<file path="config.mk">
export PLATFORM = ihp-sg13g2
export DESIGN_NAME = bcd_timer
export DESIGN_NICKNAME = d
export VERILOG_FILES = /design/src/rtl/bcd_timer.sv
export SDC_FILE = /design/constraint.sdc
export NUM_CORES = 1
export LEC_CHECK = 0
export ABC_AREA = 1
export BUFFER_PORTS_ARGS = -buffer_cell sg13g2_buf_2
export CORE_ASPECT_RATIO = 0.9
export CORE_MARGIN = 20
export CORE_UTILIZATION = 49
export CTS_BUF_LIST = sg13g2_buf_2
export DETAILED_ROUTE_END_ITERATION = 10
export PLACE_DENSITY = 0.73
export SLEW_MARGIN = 10
export SYNTH_ARGS = -nofsm -noshare
export SYNTH_HDL_FRONTEND = slang
export SYNTH_SLANG_ARGS = --single-unit
</file>
<file path="constraint.sdc">
create_clock -name clk -period 1.38 [get_ports clk]
set_clock_uncertainty 0.05 [all_clocks]
set_input_delay 0.207 -clock clk [delete_from_list [all_inputs] [get_ports clk]]
set_output_delay 0.207 -clock clk [all_outputs]
set_load 0.01 [all_outputs]
</file>
<file path="src/rtl/bcd_timer.sv">
// Prescaled BCD up/down timer with load/start/pause control and a sticky
// expired flag. The count advances one BCD step every TICK_DIV clocks while running.
module bcd_timer #(
  parameter int DIGITS   = 4,
  parameter int TICK_DIV = 1000000
) (
  input  logic                clk,
  input  logic                rstn,
  input  logic                load,
  input  logic [4*DIGITS-1:0] load_val,
  input  logic                start,
  input  logic                pause,
  input  logic                mode,
  output logic [4*DIGITS-1:0] count,
  output logic                running,
  output logic                expired,
  output logic                tick
);
  localparam int W  = 4 * DIGITS;
  localparam int PW = $clog2(TICK_DIV);
  localparam logic [PW-1:0] PMAX = PW'(TICK_DIV - 1);

  typedef enum logic [1:0] {IDLE, RUN, PAUSE, DONE} state_t;

  state_t        state;
  logic [PW-1:0] presc;
  logic [W-1:0]  clamped, stepped, nines;
  logic [DIGITS:0] cy;
  logic          term_cur, term_nxt, pause_req, adv;

  assign nines = {DIGITS{4'h9}};
  assign cy[0] = 1'b1;

  // Ripple borrow/carry chain: a digit only moves when every lower digit wrapped.
  for (genvar g = 0; g < DIGITS; g++) begin : g_dig
    logic [3:0] d, ld;
    assign d  = count[4*g +: 4];
    assign ld = load_val[4*g +: 4];
    assign clamped[4*g +: 4] = (ld > 4'd9) ? 4'd9 : ld;
    assign cy[g+1] = cy[g] & (mode ? (d == 4'd9) : (d == 4'd0));
    assign stepped[4*g +: 4] = !cy[g] ? d :
                               mode   ? ((d == 4'd9) ? 4'd0 : d + 4'd1)
                                      : ((d == 4'd0) ? 4'd9 : d - 4'd1);
  end

  assign term_cur  = mode ? (count == nines)   : (count == '0);
  assign term_nxt  = mode ? (stepped == nines) : (stepped == '0);
  assign pause_req = pause & ~start;
  // An already-terminal value (e.g. after a mode flip) finishes without stepping.
  assign adv  = (state == RUN) & ~load & ~pause_req & (presc == PMAX) & ~term_cur;
  assign tick = adv;

  always_ff @(posedge clk or negedge rstn) begin
    if (!rstn) begin
      state   <= IDLE;
      count   <= '0;
      presc   <= '0;
      running <= 1'b0;
      expired <= 1'b0;
    end else if (load) begin
      state   <= IDLE;
      count   <= clamped;
      presc   <= '0;
      running <= 1'b0;
      expired <= 1'b0;
    end else begin
      case (state)
        IDLE, PAUSE: if (start) begin
          if (state == IDLE) presc <= '0;
          if (term_cur) begin
            state   <= DONE;
            expired <= 1'b1;
          end else begin
            state   <= RUN;
            running <= 1'b1;
          end
        end
        RUN: begin
          if (pause_req) begin
            state   <= PAUSE;
            running <= 1'b0;
          end else if (presc == PMAX) begin
            presc <= '0;
            if (term_cur || term_nxt) begin
              state   <= DONE;
              running <= 1'b0;
              expired <= 1'b1;
            end
            if (!term_cur) count <= stepped;
          end else begin
            presc <= presc + PW'(1);
          end
        end
        default: ;
      endcase
    end
  end
endmodule

</file>
==> metrics.yaml, run 1 <==
worst_setup_path:
  cp.arrival_ps: 1820
  timing.rr.start: "count[2]"
  crit_top_cell: "nand2_2"
  rr_worst_depth: 16
  worst-path-max-fanout: 6
  critPathKind: "flop to flop"
  cp_cell_sequence: "inv_1 -> nand4_1 -> nand2_2 -> buf_1 -> nand3_1 -> nand2_1 -> nand2_1 -> nor2b_1 -> nand3_1 -> nand2_1 -> nand3_1 -> nand2_2 -> nand2_2 -> nand2_2 -> nand2_2 -> o21ai_1"
  rrSetupSlack_ps: -360
  worst_setup_path_end_kind: "flop"
  reg2reg_to: "state[1]"
  crit_slowest_cell: "dfrbpq_2"
  slowest_delay_ps: 220
  critPathLaunchType: "flop"
  cp.required_ps: 1450
logic_synthesis:
  syn_area_sq_um: 5330
  syn_avg_cell_area_sq_um: 12.1
  ys_types: 31
  synth_seq_area_share_pct: 36.8
  yosys_warnings: 1
  syn_nets: 463
  synth_seq_cells: 40
  netlist_instances: 441
sta:
  hold_viol: 0
  fin_crit_sh_pct: 126
  worst_slack_ps: -365
  tns_ps: -4830
  hold_ws_ps: 124
  drv_fanout: 0
  worst_pin_slew_ps: 257
  slew-limit-headroom_pct: 89.7
  final_max_slew_viol_count: 0
  fmax_ghz: 0.573
  period_needed_ps: 1740
  finalSetupViolCount: 36
  rsz0062_at_grt: "true"
min_path:
  hold_end: "count[8]"
  hold_class: "primary input to flop"
  hold_start: "load_val[8]"
  holdPathStages: 3
grt:
  grt_pass1_vias: 3759
  overflow: 0
  grt_use_total_pct: 8.72
  grt_pass1_wl_mm: 21.2
  grt_max_degree: 9
  antenna_found_initial: 0
floorplanning:
  die_height_um: 139
  die_w_um: 150
  die_area_sq_um: 20800
  n_tap_cell: 0
  start_util_pct: 51.5
  coreArea_sq_um: 10300
  num_io_pins: 41
  row_count: 25
placed_design:
  dp_hpwl_mm: 9.80
  dp.cells: 622
  dpl_cell_area_sq_um: 6730
  io_buffers: 40
  gp_congestion: 0.516
detailed_routing:
  ant_nets: 0
  vias: 3728
  drtIter0Drc: 278
  post_drt_wl_per_cell_um: 20.0
  vias_per_cell: 5.51
  drc_errors: 0
  routed_wl_mm: 13.5
  drtPass1Iterations: 5
clock_network:
  clk_pin_slew_ps: 60
  cts-root-buf: "buf_2"
  cts_tree: "done"
  clkLatencyLatePin_ps: 250
  htree_levels: 3
  clock_path_buffers: 2
  cts.sinks: 40
  cts_buffers: 9
finish:
  final_cell_count_no_fill: 677
  area_growth_syn_to_layout_pct: 41.1
  fin_area_sq_um: 7510
  diodes: 0
  nNetsFinal: 696
  drive_gt1_share_pct: 25.6
power_and_ir_drop:
  leakage_uw: 0.225
  peakVddDrop_mv: 9.82
  p_per_area_nw_per_um2: 454
status:
  violations: "negative setup slack"
  status: "finished, violations left"
run:
  cap_violations: 0
## synthesized netlist by cell type
cell	n	area (sq um)
a21o_1	1	12.7
a21oi_1	23	209
a21oi_2	2	29.0
a221oi_1	1	14.5
a22oi_1	12	130
and2_1	1	9.07
buf_1	4	29.0
buf_2	1	9.07
buf_4	1	14.5
buf_8	1	23.6
dfrbpq_1	40	1960
inv_1	61	332
inv_2	5	36.3
inv_4	1	10.9
mux2_1	1	18.1
nand2_1	79	573
nand2_2	15	163
nand2b_1	8	72.6
nand3_1	43	390
nand3b_1	1	12.7
nand4_1	8	87.1
nor2_1	55	399
nor2_2	9	98.0
nor2b_1	7	63.5
nor2b_2	2	25.4
nor3_1	13	118
nor3_2	1	16.3
nor4_1	6	65.3
o21ai_1	30	272
xnor2_1	6	87.1
xor2_1	3	43.5
## report_power, final
group	internal, uW	switching (uW)	total, uW
logic	479	674	1150
registers	1730	61.0	1790
clock network	197	269	467
## through the flow
| stage | setup slack, ps | util, % | power [uW] |
|---|---|---|---|
| 2_1_floorplan | -125 | - | 2360 |
| 3_3_place_gp | -276 | 65.1 | 2770 |
| 3_5_place_dp | -351 | 65.1 | 2800 |
| 4_1_cts | -325 | 71.0 | 3290 |
| 5_1_grt | -524 | 72.6 | 3580 |
| 6_report | -365 | 72.6 | 3410 |
## cells in the final DEF, fill, tap and decap left out, types with 2 or more instances in the layout
cell / netlist / routed
nor4_2: 0 / 2
nor2_2: 9 / 26
inv_4: 1 / 3
o21ai_1: 30 / 30
xor2_1: 3 / 3
nand2_2: 15 / 25
nor4_1: 6 / 4
dfrbpq_1: 40 / 31
nor2b_2: 2 / 2
nand2b_1: 8 / 8
a21oi_2: 2 / 8
xnor2_1: 6 / 6
nor3_2: 1 / 7
nand2_1: 79 / 69
a22oi_1: 12 / 12
inv_1: 61 / 52
buf_1: 4 / 164
nor2_1: 55 / 38
buf_2: 1 / 70
buf_8: 1 / 8
nand3_1: 43 / 43
nand4_1: 8 / 8
nor2b_1: 7 / 7
a21oi_1: 23 / 17
dfrbpq_2: 0 / 9
inv_2: 5 / 12
nor3_1: 13 / 7
## flip-flops by register name, summed over array words and instances (netlist names)
name	cells
presc	20
running	1
expired	1
count	16
state	2
## kinds of logic (layout without fill, tap and decap cells)
family                    Yosys count  in the layout  synth area share, %
and+or+nand+nor                   248            248                 39.3
DFF                                40             40                 36.8
AOI/OAI and AO/OA                  69             69                 12.5
buffers and inverters              74            310                 8.55
muxes                               1              1                0.341
xor gates and xnor gates            9              9                 2.45
## per-layer routing
metal | global-route usage [%] | up-vias | wire length [um]
Metal1 | - | 1938 | -
Metal2 | 21.4 | 1636 | 6810
Metal3 | 14.1 | 154 | 5940
Metal4 | 0.153 | 0 | 761
Metal5 | 0 | - | 0
## worst max-delay path, delay by kind of cell, from the launching register on
kind	cells	cell delay [ps]
flops	1	220
compound gates	1	90
simple gates	13	1070
buf+inv	2	190
## layout make-up
class                           instances  area [sq um]
Sequential cell                        40          1980
Fill cell                             497          2830
Timing Repair Buffer                  229          1900
Clock buffer                           14           127
Inverter                               67           403
Multi-Input combinational cell        327          3110
## worst max-delay path by stage
stage | startpoint | end | slack [ps]
3_5_place_dp | count[1] | state[1] | -350
3_3_place_gp | mode | state[0] | -280
5_1_grt | count[0] | state[1] | -520
2_1_floorplan | count[5] | state[0] | -120
4_1_cts | count[0] | state[1] | -320
6_report | count[2] | state[1] | -360
## what timing repair did
item                                    CTS  global route
pin swaps                                29            34
gates cloned                              0             0
setup buffers                            59            18
resized for setup                        30            45
hold buffers                              0             0
endpoints found under the setup margin   29            38
(Power assumes the default switching activity.)
==> inputs of run 2 (changes only) <==
--- a/config.mk
+++ b/config.mk
@@ -9,10 +9,11 @@
 export BUFFER_PORTS_ARGS = -buffer_cell sg13g2_buf_2
 export CORE_ASPECT_RATIO = 0.9
 export CORE_MARGIN = 20
-export CORE_UTILIZATION = 49
+export CORE_UTILIZATION = 55
 export CTS_BUF_LIST = sg13g2_buf_2
 export DETAILED_ROUTE_END_ITERATION = 10
-export PLACE_DENSITY = 0.73
+export GPL_TIMING_DRIVEN = 0
+export PLACE_DENSITY = 0.8
 export SLEW_MARGIN = 10
 export SYNTH_ARGS = -nofsm -noshare
 export SYNTH_HDL_FRONTEND = slang
==> metrics.yaml, run 2 (synthesized netlist as in run 1, its figures left out) <==
status:
  status: "finished, violations left"
  violations: "negative setup slack"
detailed_routing:
  drtIter0Drc: 353  # +27%
  post_drt_wl_per_cell_um: 26.8  # +34%
  drc_errors: 0  # unchanged
  drtPass1Iterations: 5  # unchanged
  ant_nets: 0  # unchanged
  routed_wl_mm: 16.4  # +22%
  vias: 4012  # +7.6%
  vias_per_cell: 6.53  # +19%
worst_setup_path:
  crit_slowest_cell: "dfrbpq_2"
  rr_worst_depth: 16  # unchanged
  cp.depth: 16  # unchanged
  cp.required_ps: 1460  # about the same
  critPathLaunchType: "flop"
  critPathKind: "flop to flop"
  worst-path-max-fanout: 5  # -1
  setup.worst_path.start: "count[1]"
  crit_top_cell: "nand2_2"
  cpLargestDelayFamily: "simple AND/OR/NAND/NOR gates"
  timing.rr.start: "count[1]"
  cp.arrival_ps: 2000  # +180 ps
  cp_cell_sequence: "nor2_2 -> nand4_1 -> nand2_2 -> buf_2 -> nand3_1 -> nand2_2 -> nand2_1 -> nor2b_1 -> nand3_1 -> nand2_1 -> nand3_1 -> nand2_2 -> nand2_2 -> nand2_2 -> nand2_2 -> o21ai_1"
  path_buf_inv: 1  # -1
  slowest_delay_ps: 220  # about the same
  worst_setup_path_end_kind: "flop"
grt:
  top_usage_layer: "Metal2"
  grt_max_degree: 9  # unchanged
  grt_use_total_pct: 10.0  # +1.3 points
  antenna_found_initial: 0  # unchanged
  gr-usage-metal2_pct: 24.7  # +3.4 points
  grt_pass1_vias: 3523  # -6.3%
  grt_use_metal4_pct: 0.456  # +0.30 points
  use_metal3_pct: 15.8  # +1.7 points
  overflow: 0  # unchanged
  grt_pass1_wl_mm: 21.7  # +2.3%
placed_design:
  dp_hpwl_mm: 9.05  # -7.7%
  dpl_cell_area_sq_um: 5810  # -14%
  gp_congestion: 0.534  # +3.5%
  io_buffers: 39  # -2.5%
power_and_ir_drop:
  switching_share_pct: 31.8  # +2.3 points
  p_int_uw: 2410  # about the same
  power.switching_uw: 1120  # +12%
  p_total_uw: 3530  # +3.5%
  leakage_uw: 0.169  # -25%
  p_comb_share_pct: 34.2  # +0.4 points
  peakVddDrop_mv: 6.93  # -29%
  p_per_area_nw_per_um2: 485  # +6.9%
  clockPowerShare_pct: 14.2  # +0.5 points
  pwr-share-seq_pct: 51.6  # -0.9 points
floorplanning:
  die_height_um: 133  # -4.0%
  n_tap_cell: 0  # unchanged
  start_util_pct: 59.4  # +7.9 points
  num_io_pins: 41  # unchanged
  die_w_um: 144  # -4.1%
  die_area_sq_um: 19200  # -7.9%
  row_count: 23  # -8.0%
  coreArea_sq_um: 8970  # -13%
clock_network:
  clk_pin_slew_ps: 70  # about the same
  clock_path_buffers: 2  # unchanged
  cts_hold_buf: 0  # unchanged
  cts.sinks: 40  # unchanged
  cts-root-buf: "buf_2"
  cts_buffers: 9  # unchanged
  clkLatencyLatePin_ps: 280  # +30 ps
  htree_levels: 3  # unchanged
  cts_tree: "done"
finish:
  largest_reg_flops: 20  # unchanged
  final_cell_mix: "98 x buf_1, 65 x buf_2, 60 x nand2_1"
  diodes: 0  # unchanged
  final_common_cell: "buf_1"
  drive_gt1_share_pct: 31.8  # +6.2 points
  top_regs: "presc (20), count (16), state (2)"
  nNetsFinal: 633  # -9.1%
  fin_area_sq_um: 7270  # -3.2%
  area_growth_syn_to_layout_pct: 36.6
  largest_register: "presc"
  finish.utilization_pct: 81.1  # +8.4 points
sta:
  final_max_slew_viol_count: 0  # unchanged
  slew-limit-headroom_pct: 90.0  # +0.25 points
  fin_crit_sh_pct: 139  # +12 points
  period_needed_ps: 1910  # +169 ps
  worst_slack_ps: -534  # -169 ps
  rsz0062_at_grt: "true"
  fmax_ghz: 0.523  # -8.8%
  finalSetupViolCount: 40  # +11%
  tns_ps: -8070  # -3240 ps
  drv_fanout: 0  # unchanged
  worst_pin_slew_ps: 251  # -6.15 ps
  hold_viol: 0  # unchanged
min_path:
  hold_start: "load_val[8]"
  holdPathStages: 3  # unchanged
  hold_class: "primary input to flop"
run:
  cap_violations: 0  # unchanged
-- run 2: cell count changes in the layout (fill, tap and decap cells not counted), moves of 3 or more --
cell      before  now
nor2_2        26   23
dfrbpq_1      31   21
buf_2         70   65
buf_8          8   12
nand2_2       25   34
nor2_1        38   41
nand2_1       69   60
buf_1        164   98
dfrbpq_2       9   19
-- run 2: repair_timing --
| item | in CTS | in global routing |
|---|---|---|
| cloned | 0 | 0 |
| setup endpoints to repair | 38 | 40 |
| setup buffers | 99 | 34 |
| gates resized for setup | 59 | 57 |
| pin swaps | 34 | 20 |
-- run 2: power groups by stage --
stage | Combinational, uW | Clock, uW | Sequential (uW)
2_1_floorplan | 523 | 0 | 1840
3_3_place_gp | 747 | 0 | 1840
3_5_place_dp | 781 | 0 | 1840
4_1_cts | 992 | 480 | 1810
5_1_grt | 1290 | 538 | 1830
6_report | 1210 | 501 | 1820
-- run 2: stage by stage --
step / hold slack (ps) / worst slack [ps] / std cells
after floorplan: 216 / -125 / 441
after global placement: 230 / -393 / 480
after detailed placement: 232 / -596 / 494
after CTS: 86.8 / -277 / 599
after global routing: 77.3 / -648 / 614
final: 97.9 / -534 / 614
-- run 2: metal layers --
| layer | wire length, um | share of wire [%] | vias to the layer above |
|---|---|---|---|
| Metal5 | 50 | 0.30 | - |
| Metal4 | 2260 | 14 | 18 |
| Metal3 | 6780 | 41 | 355 |
| Metal2 | 7360 | 45 | 1825 |
| Metal1 | - | - | 1814 |
-- run 2: final timing paths --
check | end | slack, ps
max | state[0] | -530
min | count[8] | 100
max reg2reg | state[0] | -530
min reg2reg | presc[18] | 250
max in group asynchronous | presc[3] | 410
min in group asynchronous | presc[14] | 320
-- run 2: layout make-up --
| type | count | area (sq um) |
|---|---|---|
| multi-input cells | 327 | 3140 |
| flip-flops and latches | 40 | 1990 |
| fillers | 327 | 1700 |
| repair buffers | 160 | 1510 |
| inverters | 67 | 425 |
| clock buffers | 14 | 127 |
| plain buffers | 6 | 85.3 |
-- run 2: worst min-delay path: stages --
cell     delay [ps]
buf_2            50
a22oi_1          60
nand2_1          30
==> inputs of run 3 (changes only) <==
--- a/config.mk
+++ b/config.mk
@@ -6,7 +6,7 @@
 export NUM_CORES = 1
 export LEC_CHECK = 0
 export ABC_AREA = 1
-export BUFFER_PORTS_ARGS = -buffer_cell sg13g2_buf_2
+export BUFFER_PORTS_ARGS = -buffer_cell sg13g2_buf_4
 export CORE_ASPECT_RATIO = 0.9
 export CORE_MARGIN = 20
 export CORE_UTILIZATION = 55
==> metrics.yaml, run 3 (synthesized netlist as in run 1, its figures left out) <==
worst_setup_path:
  path_buf_inv: 1  # unchanged
  cp.required_ps: 1450  # about the same
  crit_slowest_cell: "dfrbpq_2"
  worst-path-max-fanout: 5  # unchanged
  slowest_delay_ps: 220  # about the same
  worst_setup_path_end_kind: "flop"
  crit_top_cell: "nand2_2"
  critPathLaunchType: "flop"
  cpLargestDelayFamily: "simple AND/OR/NAND/NOR gates"
  cp.arrival_ps: 2020  # +20 ps
  critPathKind: "flop to flop"
  cp_cell_sequence: "nor2_2 -> nand4_1 -> nand2_2 -> buf_8 -> nand3_1 -> nand2_2 -> nand2_2 -> nor2b_1 -> nand3_1 -> nand2_1 -> nand3_1 -> nand2_2 -> nand2_2 -> nand2_2 -> nand2_2 -> o21ai_1"
finish:
  nNetsFinal: 653  # +3.2%
  finish.utilization_pct: 87.9  # +6.9 points
  top_regs: "presc (20), count (16), state (2)"
  final_common_cell: "buf_1"
  final_cell_count_no_fill: 636  # +3.6%
  nFillCells: 263  # -20%
  drive_gt1_share_pct: 37.1  # +5.3 points
  fin_area_sq_um: 7890  # +8.5%
  largest_register: "presc"
  diodes: 0  # unchanged
  largest_reg_flops: 20  # unchanged
  final_cell_mix: "101 x buf_1, 53 x nand2_1, 44 x inv_1"
  area_growth_syn_to_layout_pct: 48.1
sta:
  rsz0062_at_grt: "true"
  worst_slack_ps: -570  # -36.1 ps
  final_max_slew_viol_count: 0  # unchanged
  fmax_ghz: 0.513  # -1.9%
  finalSetupViolCount: 41  # +2.5%
  period_needed_ps: 1950  # +36.1 ps
  worst_pin_slew_ps: 280  # +28.8 ps
  slew-limit-headroom_pct: 88.8  # -1.1 points
  fin_crit_sh_pct: 141  # +2.6 points
  drv_fanout: 0  # unchanged
  tns_ps: -10730  # -2660 ps
  hold_viol: 0  # unchanged
floorplanning:
  num_io_pins: 41  # unchanged
  start_util_pct: 59.4  # unchanged
  die_w_um: 144  # unchanged
  row_count: 23  # unchanged
  die_area_sq_um: 19200  # unchanged
  coreArea_sq_um: 8970  # unchanged
  die_height_um: 133  # unchanged
  n_tap_cell: 0  # unchanged
placed_design:
  gp_congestion: 0.530  # -0.90%
  dp_hpwl_mm: 9.22  # +1.9%
  dpl_cell_area_sq_um: 6020  # +3.7%
  io_buffers: 39  # unchanged
  dp.cells: 494  # unchanged
detailed_routing:
  drtPass1Iterations: 7  # +2
  vias: 4490  # +12%
  drtIter0Drc: 788  # +120%
  ant_nets: 0  # unchanged
  routed_wl_mm: 19.4  # +18%
  post_drt_wl_per_cell_um: 30.4  # +14%
  vias_per_cell: 7.06  # +8.0%
  drc_errors: 0  # unchanged
clock_network:
  cts.sinks: 40  # unchanged
  cts-root-buf: "buf_2"
  clkLatencyLatePin_ps: 280  # about the same
  htree_levels: 3  # unchanged
  clock_path_buffers: 2  # unchanged
  cts_hold_buf: 0  # unchanged
  cts_buffers: 9  # unchanged
  cts_tree: "done"
  clk_pin_slew_ps: 90  # +20 ps
grt:
  grt_pass1_wl_mm: 23.4  # +7.7%
  grt_pass1_vias: 3666  # +4.1%
  antenna_found_initial: 0  # unchanged
  grt_use_total_pct: 10.8  # +0.78 points
  overflow: 0  # unchanged
  grt_max_degree: 9  # unchanged
run:
  cap_violations: 0  # unchanged
status:
  status: "finished, violations left"
  violations: "negative setup slack"
power_and_ir_drop:
  p_total_uw: 3860  # +9.6%
  peakVddDrop_mv: 6.01  # -13%
  p_per_area_nw_per_um2: 490  # +1.0%
  leakage_uw: 0.150  # -11%
min_path:
  hold_class: "primary input to flop"
## run 3: cell count changes in the layout (fill, tap and decap cells not counted), sizes merged
cell | previous run | this run
buf | 180 | 202
## run 3: area by class of cell
class                   instances  area [sq um]  area share (%)
multi-input cells             327          3190            40.4
inverters                      67           443            5.61
flip-flops and latches         40          2000            25.3
clock buffers                  16           145            1.84
repair buffers                179          1960            24.8
plain buffers                   7           152            1.93
## run 3: final timing paths
path	startpoint	cells past startpoint	to	slack, ps
setup / recovery	count[1]	16	state[0]	-570
hold / removal	load_val[2]	3	count[2]	100
setup reg to reg	count[1]	16	state[0]	-570
hold reg to reg	presc[18]	2	presc[18]	250
max in group asynchronous	rstn	4	presc[8]	320
min in group asynchronous	rstn	2	count[3]	290
## run 3: metrics by stage
step | hold slack, ps | setup WS, ps
3_5_place_dp | 231 | -628
6_report | 104 | -570
2_1_floorplan | 216 | -125
3_3_place_gp | 230 | -379
4_1_cts | 96.1 | -256
5_1_grt | 87.9 | -637
## run 3: tightest hold or removal path: cells and delay by family
kind,cells,cell delay [ps]
buf+inv,1,60
compound gates,2,150
## run 3: per-layer routing
metal	GRT usage, %	vias to the layer above	wire (um)
Metal2	26.4	2076	7980
Metal1	-	1854	-
Metal5	0	-	157
Metal4	0.816	21	3480
Metal3	17.0	539	7730
## run 3: what timing repair did
item,in CTS,in global routing
resized for setup,74,86
setup buffers,111,37
gates cloned,0,0
pin swaps,38,42
endpoints found under the setup margin,38,41
## run 3: power by group
part | internal [uW] | switching (uW)
Clock | 225 | 298
Sequential | 1740 | 91.0
Combinational | 676 | 839
Total | 2640 | 1230
